`src/rtl/uart_tx_pkg.sv`:
```
// Shared constants for the sequencer-driven UART transmitter: opcodes, FSM encoding, status bits.
// The Parity state exists only when UART_TX_PARITY_EN is defined.
package uart_tx_pkg;

  localparam logic [3:0] OpNop    = 4'h0;
  localparam logic [3:0] OpSend   = 4'h1;
  localparam logic [3:0] OpClrErr = 4'h2;

  localparam int unsigned StatusReadyBit = 0;
  localparam int unsigned StatusErrorBit = 1;

  typedef enum logic [2:0] {
    StIdle,
    StStart,
    StData,
`ifdef UART_TX_PARITY_EN
    StParity,
`endif
    StStop
  } state_e;

endpackage

```
`src/rtl/uart_tx_baud.sv`:
```
// Bit-period divider: counts clock cycles within one serial bit, restarted by clear_i.
// tick_o is high on the last cycle of each bit period.
module uart_tx_baud #(
  parameter int unsigned BaudDiv = 434
) (
  input  logic clock_i,
  input  logic reset_i,
  input  logic clear_i,
  output logic tick_o
);

  logic [15:0] cnt_q, cnt_d;

  assign tick_o = (cnt_q == 16'(BaudDiv - 1));

  always_comb begin
    cnt_d = cnt_q + 16'd1;
    if (clear_i || tick_o) begin
      cnt_d = '0;
    end
  end

  always_ff @(posedge clock_i or posedge reset_i) begin
    if (reset_i) begin
      cnt_q <= '0;
    end else begin
      cnt_q <= cnt_d;
    end
  end

endmodule

```
`src/rtl/uart_tx.sv`:
```
// UART transmitter controlled by 12-bit sequencer instructions (8N1, or 8E1 with UART_TX_PARITY_EN).
// status_o = {6'b0, error, ready}.
module uart_tx
  import uart_tx_pkg::*;
#(
  parameter int unsigned BaudDiv = 434
) (
  input  logic        clock_i,
  input  logic        reset_i,
  input  logic [11:0] inst_i,
  input  logic        inst_en_i,
  output logic        tx_o,
  output logic [7:0]  status_o
);

  state_e      state_q, state_d;
  logic [7:0]  shreg_q, shreg_d;
  logic [2:0]  bitcnt_q, bitcnt_d;
  logic        err_q, err_d;
  logic        tx_q, tx_d;
  logic        tick, baud_clr;
  logic [3:0]  opcode;
  logic [7:0]  imm;
`ifdef UART_TX_PARITY_EN
  logic        par_q, par_d;
`endif

  assign opcode = inst_i[11:8];
  assign imm    = inst_i[7:0];

  uart_tx_baud #(.BaudDiv(BaudDiv)) u_baud (
    .clock_i (clock_i),
    .reset_i (reset_i),
    .clear_i (baud_clr),
    .tick_o  (tick)
  );

  always_comb begin
    state_d  = state_q;
    shreg_d  = shreg_q;
    bitcnt_d = bitcnt_q;
`ifdef UART_TX_PARITY_EN
    par_d    = par_q;
`endif
    case (state_q)
      StIdle: begin
        if (inst_en_i && opcode == OpSend) begin
          shreg_d = imm;
`ifdef UART_TX_PARITY_EN
          par_d   = ^imm;
`endif
          state_d = StStart;
        end
      end
      StStart: if (tick) state_d = StData;
      StData: begin
        if (tick) begin
          shreg_d  = shreg_q >> 1;
          bitcnt_d = bitcnt_q + 3'd1;
          if (bitcnt_q == 3'd7) begin
`ifdef UART_TX_PARITY_EN
            state_d = StParity;
`else
            state_d = StStop;
`endif
          end
        end
      end
`ifdef UART_TX_PARITY_EN
      StParity: if (tick) state_d = StStop;
`endif
      StStop: if (tick) state_d = StIdle;
      default: state_d = StIdle;
    endcase

    // Register tx from the next state so the line changes together with the state
    case (state_d)
      StStart: tx_d = 1'b0;
      StData:  tx_d = shreg_d[0];
`ifdef UART_TX_PARITY_EN
      StParity: tx_d = par_q;
`endif
      default: tx_d = 1'b1;
    endcase

    baud_clr = (state_q == StIdle) || (state_d != state_q);

    err_d = err_q;
    if (inst_en_i) begin
      case (opcode)
        OpNop:    err_d = err_q;
        OpSend:   if (state_q != StIdle) err_d = 1'b1;
        OpClrErr: err_d = 1'b0;
        default:  err_d = 1'b1;
      endcase
    end
  end

  always_ff @(posedge clock_i or posedge reset_i) begin
    if (reset_i) begin
      state_q  <= StIdle;
      shreg_q  <= '0;
      bitcnt_q <= '0;
      err_q    <= 1'b0;
      tx_q     <= 1'b1;
`ifdef UART_TX_PARITY_EN
      par_q    <= 1'b0;
`endif
    end else begin
      state_q  <= state_d;
      shreg_q  <= shreg_d;
      bitcnt_q <= bitcnt_d;
      err_q    <= err_d;
      tx_q     <= tx_d;
`ifdef UART_TX_PARITY_EN
      par_q    <= par_d;
`endif
    end
  end

  assign tx_o = tx_q;

  always_comb begin
    status_o                 = 8'h00;
    status_o[StatusReadyBit] = (state_q == StIdle);
    status_o[StatusErrorBit] = err_q;
  end

endmodule

```
`config.mk`:
```
export PLATFORM = ihp-sg13g2
export DESIGN_NAME = uart_tx
export DESIGN_NICKNAME = d
export VERILOG_FILES = /design/src/rtl/uart_tx_pkg.sv /design/src/rtl/uart_tx_baud.sv /design/src/rtl/uart_tx.sv
export SDC_FILE = /design/constraint.sdc
export NUM_CORES = 1
export LEC_CHECK = 0
export BUFFER_PORTS_ARGS = -buffer_cell sg13g2_buf_2
export CORE_UTILIZATION = 43
export CTS_CLUSTER_DIAMETER = 150
export DETAILED_ROUTE_END_ITERATION = 7
export GPL_TIMING_DRIVEN = 1
export PLACE_DENSITY = 0.61
export RECOVER_POWER = 100
export SYNTH_ARGS = -nofsm -noshare
export SYNTH_HDL_FRONTEND = slang
export SYNTH_SLANG_ARGS = --single-unit
```
`constraint.sdc`:
```
create_clock -name clock_i -period 2 [get_ports clock_i]
set_clock_uncertainty 0.15 [all_clocks]
set_input_delay 0.4 -clock clock_i [delete_from_list [all_inputs] [get_ports clock_i]]
set_output_delay 0.4 -clock clock_i [all_outputs]
set_load 0.05 [all_outputs]
```
==> results.ini, run 1 <==
[outcome]
status = completed

[logic_synthesis]
ys_seq_elements = 31
synthMuxAreaShare = 0
synth_top_area_share = 0.553
yosys_warnings = 1
synth_comb_area_leader = simple AND/OR/NAND/NOR gates
syn_area_mm2 = 0.00275
seq_area_frac_synth = 0.553
synth-compound-area-share = 0.0831
synth.avg_cell_area_um2 = 17.2
synthCells = 160
synthXorXnorAreaFrac = 0.0951
ys_top_cells_by_area = dfrbpq_1 55%, xor2_1 5.8%, nor2_1 5.5%
yosysUniqueCellTypes = 27
yosysTopAreaCell = dfrbpq_1
synth-simple-area-share = 0.213

[critical_path]
r2r_start = u_baud.cnt_q[9]
start_kind = register
cp_cell_sequence = nor4_1, nand4_1, or3_1, a221oi_1, a21o_1
worstPathArrival_ps = 1500
critPathMaxFanout = 6
r2r_end = tx_o
required_ps = 1950
critical-path-slowest-cell = nor4_1
crit_type = register to register
rrSetupSlack_ps = 440
path_delay_family = simple AND/OR/NAND/NOR gates
max_stage_delay_ps = 250
crit_buf_inv = 0
ff2ff_path_depth = 5
end_kind = register

[drt]
routed_wl_um = 4170
drc = 0
vias = 1120
routedWlPerCell_um = 21.8
first_iter_violations = 50
dr.pass1.iters = 4
ant_nets = 0
viasPerCell = 5.86

[floorplan]
tap-cell-count = 0
row_count = 20
fp.dieH_um = 115
die_area_mm2 = 0.0132
coreArea_mm2 = 0.00602
ios = 24
die_x_um = 115
start_util = 0.456

[clocking]
h-tree-depth = 3
cts_setup_buffers = 0
cts_buffer_depth = 2
post_cts_resized = 0
cts_tree = built
cts.sinks = 31
cts_made_buffers = 9
cts_hold_buf = 0
clk_latency_ps = 210
cts-root-buf = buf_4
clk_pin_slew_worst_paths_ps = 40

[timing]
drv_fanout = 0
hold_viol = 0
rsz0062_at_grt = false
min_period_ps = 1560
fin_crit_sh = 0.779
fmax_ghz = 0.642
worst_pin_slew_ps = 337
maxSlewViolCount = 0
tns_ps = 0
setup_viol = 0
relSlewSlack = 0.866

[grt]
track_usage = 0.0476
grt_pass1_vias = 1218
antenna_found_initial = 0
grt_max_degree = 9
grt_pass1_wl_um = 6770
grt.overflow.total = 0

[min_path]
min_path_type = register to register
hold_start = bitcnt_q[2]
whs_endpoint = bitcnt_q[2]
worstHoldPathCells = 1

[placement]
dpl_cell_area_mm2 = 0.00293
place.gp.congestion = 0.509
dpl.hpwl_um = 3180
portBuffers = 17

[pwr]
p_per_area_mw_per_mm2 = 383
ir_drop_mv = 2.35
power.leakage_uw = 0.194

[cells_and_area]
final_common_cell = dfrbpq_1
layout_common_cells = 31 x dfrbpq_1, 21 x nor2_1, 16 x inv_1
antennaDiodeCount = 0
n_fill_cell = 378
final_util = 0.505
drive_above_1_share = 0.126
finalNetCount = 207
design_area_mm2 = 0.00304
area_growth_pct = 10.7

[flow_run]
cap_viol_max_count = 0

layout make-up:
| type | count | area [µm²] | share of cell area |
|---|---|---|---|
| multi-input combinational | 104 | 1060 | 0.347 |
| tie | 6 | 43.5 | 0.0143 |
| inverter | 15 | 81.6 | 0.0268 |
| sequential | 31 | 1520 | 0.499 |
| timing repair buffer | 25 | 207 | 0.0680 |
| clock buffer | 9 | 131 | 0.0429 |
| clock inverter | 1 | 5.44 | 0.00179 |
layer usage:
metal   vias to the layer above  wire length (µm)  global-route usage
Metal5                        -                 0                   0
Metal4                        0                29                   0
Metal3                        6              1960              0.0804
Metal2                      508              2180               0.114
Metal1                      606                 -                   -
worst max-delay path by stage:
stage | end | from | cells after the start
floorplan | tx_o | u_baud.cnt_q[11] | 5
global placement | bitcnt_q[2] | u_baud.cnt_q[11] | 6
detailed placement | bitcnt_q[2] | u_baud.cnt_q[11] | 6
CTS | bitcnt_q[2] | u_baud.cnt_q[11] | 6
global route | tx_o | u_baud.cnt_q[9] | 5
finish | tx_o | u_baud.cnt_q[9] | 5
report_power, final:
| group | switching [µW] | internal (µW) | total [µW] |
|---|---|---|---|
| sequential | 0.982 | 822 | 823 |
| clock | 141 | 166 | 307 |
| combinational | 25.7 | 9.64 | 35.4 |
| total | 168 | 997 | 1170 |
cells in the mapped netlist:
| cell type | n |
|---|---|
| xor2_1 | 11 |
| or4_1 | 2 |
| a21oi_1 | 4 |
| nor4_2 | 2 |
| nand2b_1 | 5 |
| nor3_2 | 1 |
| or2_1 | 1 |
| a22oi_1 | 6 |
| o21ai_1 | 11 |
| nand4_1 | 5 |
| inv_1 | 15 |
| and4_1 | 2 |
| dfrbpq_1 | 31 |
| nor2b_1 | 1 |
| and2_1 | 3 |
| a21o_1 | 1 |
| nor3_1 | 2 |
| xnor2_1 | 7 |
| and3_1 | 1 |
| nor2_1 | 21 |
| buf_1 | 8 |
| buf_2 | 1 |
| a221oi_1 | 1 |
| tielo | 1 |
| or3_1 | 1 |
| nand2_1 | 11 |
| nand3_1 | 5 |
state kept, by name, summed over array words and instances (netlist names):
signal and flops:
err_q 1, state_q 2, tx_o 1, shreg_q 8, u_baud.cnt_q 16, bitcnt_q 3
per-stage QoR:
stage,worst slack [ps],total power (µW),hold slack (ps),std cells
after floorplan,663,855,119,165
after global placement,511,866,130,181
after detailed placement,500,867,137,181
after CTS,490,1170,146,191
after global routing,296,1200,165,191
final,442,1170,144,191
cell families after synthesis:
logic type | count (synthesis)
XOR/XNOR | 18
flip-flops | 31
other | 1
buffers and inverters | 24
AO/OA/AOI/OAI | 23
AND/OR/NAND/NOR | 63
No activity file was read; power rests on OpenSTA's default activity.
==> run 2: changes to the inputs <==
Clock period 2 ns to 1.6 ns, I/O delays scaled along.
==> run 2 against run 1 <==
Routed wire length up 2.0%. Hold slack worse by 30 ps. First-iteration DRC count decreased by 16%. Critical path type unchanged. Highest routed layer unchanged.
==> results.ini, run 2 (synthesis gave the netlist of run 1 again) <==
[pwr]
clkPwrFrac = 0.264
swShare = 0.145
combPwrFrac = 0.030
ir_drop_mv = 2.51
p_int_uw = 1250
seqPwrFrac = 0.706
power.leakage_uw = 0.193
p_per_area_mw_per_mm2 = 472
p_sw_uw = 211

[timing]
rsz0062_at_grt = false
tns_ps = 0
drv_fanout = 0
maxSlewViolCount = 0
worst_pin_slew_ps = 271
whs_ps = 113
min_period_ps = 1490
fin_crit_sh = 0.929
hold_viol = 0
relSlewSlack = 0.892
setup_viol = 0
fmax_ghz = 0.673

[critical_path]
rrSetupSlack_ps = 110
crit_type = register to register
end_kind = register
critical-path-slowest-cell = or4_1
path_common_cell = or4_1
cp_cell_sequence = or4_1, or4_1, or3_1, a221oi_1, a21o_1
critPathMaxFanout = 5
max_stage_delay_ps = 230
path_delay_family = simple AND/OR/NAND/NOR gates
worstPathArrival_ps = 1440
start_kind = register
crit_buf_inv = 0
required_ps = 1550

[drt]
drc = 0
routed_wl_um = 4250
dr.pass1.iters = 4
viasPerCell = 5.75
vias = 1121
first_iter_violations = 42
routedWlPerCell_um = 21.8
ant_nets = 0

[floorplan]
ios = 24
start_util = 0.456
fp.dieH_um = 115
tap-cell-count = 0
row_count = 20
die_area_mm2 = 0.0132
coreArea_mm2 = 0.00602
die_x_um = 115

[clocking]
cts-root-buf = buf_4
cts.sinks = 31
cts_tree = built
h-tree-depth = 3
cts_hold_buf = 0
cts_buffer_depth = 2
clk_pin_slew_worst_paths_ps = 40
post_cts_resized = 0
cts_made_buffers = 9
clk_latency_ps = 220
cts_setup_buffers = 0

[flow_run]
cap_viol_max_count = 0

[cells_and_area]
top_register = u_baud.cnt_q
layout_common_cells = 31 x dfrbpq_1, 21 x nor2_1, 16 x inv_1
drive_above_1_share = 0.133
finalNetCount = 211
regArea_mm2 = 0.00152
final_util = 0.513
design_area_mm2 = 0.00309
multiInputGateArea_mm2 = 0.00107
largest_reg_flops = 16
biggestRegsByFlops = u_baud.cnt_q (16), shreg_q (8), bitcnt_q (3)
n_fill_cell = 358
stdcell_count = 195
antennaDiodeCount = 0
final_common_cell = dfrbpq_1
area_growth_pct = 12.4

[grt]
track_usage = 0.0507
grt_pass1_vias = 1209
grt_pass1_wl_um = 7080
grt.overflow.total = 0
grt_max_degree = 9
antenna_found_initial = 0

[placement]
dpl_cell_area_mm2 = 0.00296
dp.cells = 185
portBuffers = 17
dpl.hpwl_um = 3300
place.gp.congestion = 0.520

[outcome]
status = completed

[min_path]
min_path_type = primary input to register

==> run 2: changes by cell type in the layout (fill, tap and decap cells not counted), sizes merged <==
cell | before | now
buf | 34 | 38
==> run 2: through the flow <==
step	worst slack [ps]	total power (µW)
3_3_place_gp	126	1080
5_1_grt	29.6	1510
3_5_place_dp	126	1080
6_report	114	1460
4_1_cts	106	1470
2_1_floorplan	263	1070
==> run 2: area by class of cell <==
| cell class | count | share of cell area |
|---|---|---|
| clock buffer | 9 | 0.0423 |
| clock inverter | 1 | 0.00176 |
| inverter | 15 | 0.0264 |
| multi-input combinational | 104 | 0.348 |
| sequential | 31 | 0.491 |
| tie | 6 | 0.0141 |
| timing repair buffer | 29 | 0.0763 |
==> run 2: path summary, 6_finish.rpt <==
| check | startpoint | endpoint | depth (start not counted) |
|---|---|---|---|
| min in group asynchronous | reset_i | shreg_q[5] | 2 |
| max in group asynchronous | reset_i | u_baud.cnt_q[3] | 3 |
| min | inst_i[7] | shreg_q[7] | 3 |
| min reg2reg | bitcnt_q[2] | bitcnt_q[2] | 1 |
| max reg2reg | u_baud.cnt_q[11] | tx_o | 5 |
| max | u_baud.cnt_q[11] | tx_o | 5 |
==> run 2: power by group through the flow <==
| stage | Sequential [µW] | Combinational, µW | Clock, µW |
|---|---|---|---|
| floorplan | 1040 | 29.1 | 0 |
| global placement | 1040 | 43.5 | 0 |
| detailed placement | 1040 | 44.6 | 0 |
| CTS | 1030 | 44.6 | 394 |
| global route | 1030 | 48.3 | 430 |
| finish | 1030 | 44.5 | 385 |
==> run 2: metal layers <==
layer,share of wire,up-vias,track usage,wire (µm)
Metal5,0,-,0,0
Metal4,0.0054,0,0,23
Metal3,0.47,8,0.0801,1980
Metal2,0.53,496,0.128,2250
Metal1,-,617,-,-
==> run 2: tightest hold or removal path, stage by stage <==
cell,delay [ps]
buf_2,60
nand2_1,30
o21ai_1,40
==> run 3: changes to the inputs <==
Settings changed: PLACE_DENSITY 0.61 to default.
==> run 3 against run 2 <==
Combinational power increased by 1%. Cell area decreased by 0.23%. Register-to-register slack about the same. Non-clock buffer count fell by 1. Sequential share of layout area up 0.12 points. Hold slack better by 3.4 ps.
==> results.ini, run 3 (synthesis gave the netlist of run 1 again) <==
[critical_path]
required_ps = 1550
crit_path_end = tx_o
rrSetupSlack_ps = 120
worstPathArrival_ps = 1430
start_kind = register
startpoint = u_baud.cnt_q[9]
r2r_end = tx_o
critPathMaxFanout = 6
crit_type = register to register
ff2ff_path_depth = 5
r2r_start = u_baud.cnt_q[9]
end_kind = register

[drt]
dr.pass1.iters = 4
ant_nets = 0
first_iter_violations = 28
drc = 0
viasPerCell = 5.84
vias = 1132
routed_wl_um = 4460
routedWlPerCell_um = 23.0

[clocking]
cts_made_buffers = 9
clk_latency_ps = 220
cts_hold_buf = 0
h-tree-depth = 3
cts.sinks = 31
cts_buffer_depth = 2
cts_tree = built
cts_setup_buffers = 0
clk_pin_slew_worst_paths_ps = 40
cts-root-buf = buf_4
post_cts_resized = 0

[pwr]
p_sw_uw = 208
p_per_area_mw_per_mm2 = 472
combPwrFrac = 0.031
seqPwrFrac = 0.707
clkPwrFrac = 0.262
power.leakage_uw = 0.196
ir_drop_mv = 3.96
p_int_uw = 1250
swShare = 0.143

[grt]
antenna_found_initial = 0
grt.overflow.total = 0
track_usage = 0.0505
grt_max_degree = 9
grt_pass1_wl_um = 7070
grt_pass1_vias = 1182

[floorplan]
row_count = 20
start_util = 0.456
die_x_um = 115
ios = 24
tap-cell-count = 0
die_area_mm2 = 0.0132
fp.dieH_um = 115
coreArea_mm2 = 0.00602

[timing]
worst_pin_slew_ps = 275
min_period_ps = 1480
fmax_ghz = 0.674
setup_viol = 0
final.setup.worst_slack_ps = 116
tns_ps = 0
fin_crit_sh = 0.928
drv_fanout = 0
relSlewSlack = 0.890
maxSlewViolCount = 0
rsz0062_at_grt = false
hold_viol = 0

[placement]
place.gp.congestion = 0.490
portBuffers = 17
dpl.hpwl_um = 3490
dp.cells = 184
post-place-ws_ps = 140

[cells_and_area]
finalNetCount = 210
stdcell_count = 194
multiInputGateArea_mm2 = 0.00107
regArea_mm2 = 0.00152
antennaDiodeCount = 0
area_growth_pct = 12.1
n_fill_cell = 355
top_register = u_baud.cnt_q
final_common_cell = dfrbpq_1
drive_above_1_share = 0.134
layout_common_cells = 31 x dfrbpq_1, 21 x nor2_1, 16 x inv_1
largest_reg_flops = 16
biggestRegsByFlops = u_baud.cnt_q (16), shreg_q (8), bitcnt_q (3)

[outcome]
status = completed

[min_path]
min_path_type = primary input to register

[flow_run]
cap_viol_max_count = 0

==> run 3: cell count changes in the layout (fill, tap and decap cells not counted) <==
| cell | previous run | this run |
|---|---|---|
| buf_1 | 15 | 14 |
==> run 3: layer usage <==
metal   track usage  vias up  wire length (µm)
Metal1            -      616                 -
Metal2        0.129      505              2400
Metal3       0.0793       11              2000
Metal4            0        0                57
Metal5            0        -                 0
==> run 3: worst min-delay path by stage <==
stage	startpoint	end	slack, ps	depth (start not counted)
after floorplan	bitcnt_q[2]	bitcnt_q[2]	120	1
after global placement	bitcnt_q[1]	bitcnt_q[1]	130	1
after detailed placement	bitcnt_q[2]	bitcnt_q[2]	130	1
after CTS	inst_i[7]	shreg_q[7]	110	3
after global routing	inst_i[7]	shreg_q[7]	110	3
final	inst_i[7]	shreg_q[7]	120	3
==> run 3: metrics by stage <==
stage	hold slack, ps	power, µW	instance area (µm²)	util
finish	117	1460	3080	0.512
floorplan	119	1070	2790	-
CTS	110	1460	3090	0.513
global placement	132	1080	2960	0.491
global route	112	1500	3080	0.512
detailed placement	135	1080	2960	0.491
==> run 3: worst max-delay path, cell delays in order, from the launching register on <==
cell      delay (ps)
dfrbpq_1         230
nor4_2           180
nand4_1          230
or3_1            240
a221oi_1         190
a21o_1           150
==> run 3: power by group through the flow <==
stage	clock network, µW	registers (µW)	logic (µW)
2_1_floorplan	0	1040	29.1
3_3_place_gp	0	1040	43.4
3_5_place_dp	0	1040	45.2
4_1_cts	390	1030	45.2
5_1_grt	423	1030	49.0
6_report	381	1030	45.1
==> run 3: cell type report <==
class | instances | area share
clock buffer | 9 | 0.0424
timing repair buffer | 28 | 0.0742
multi-input combinational | 104 | 0.348
sequential | 31 | 0.493
tie | 6 | 0.0141
inverter | 15 | 0.0265
clock inverter | 1 | 0.00177
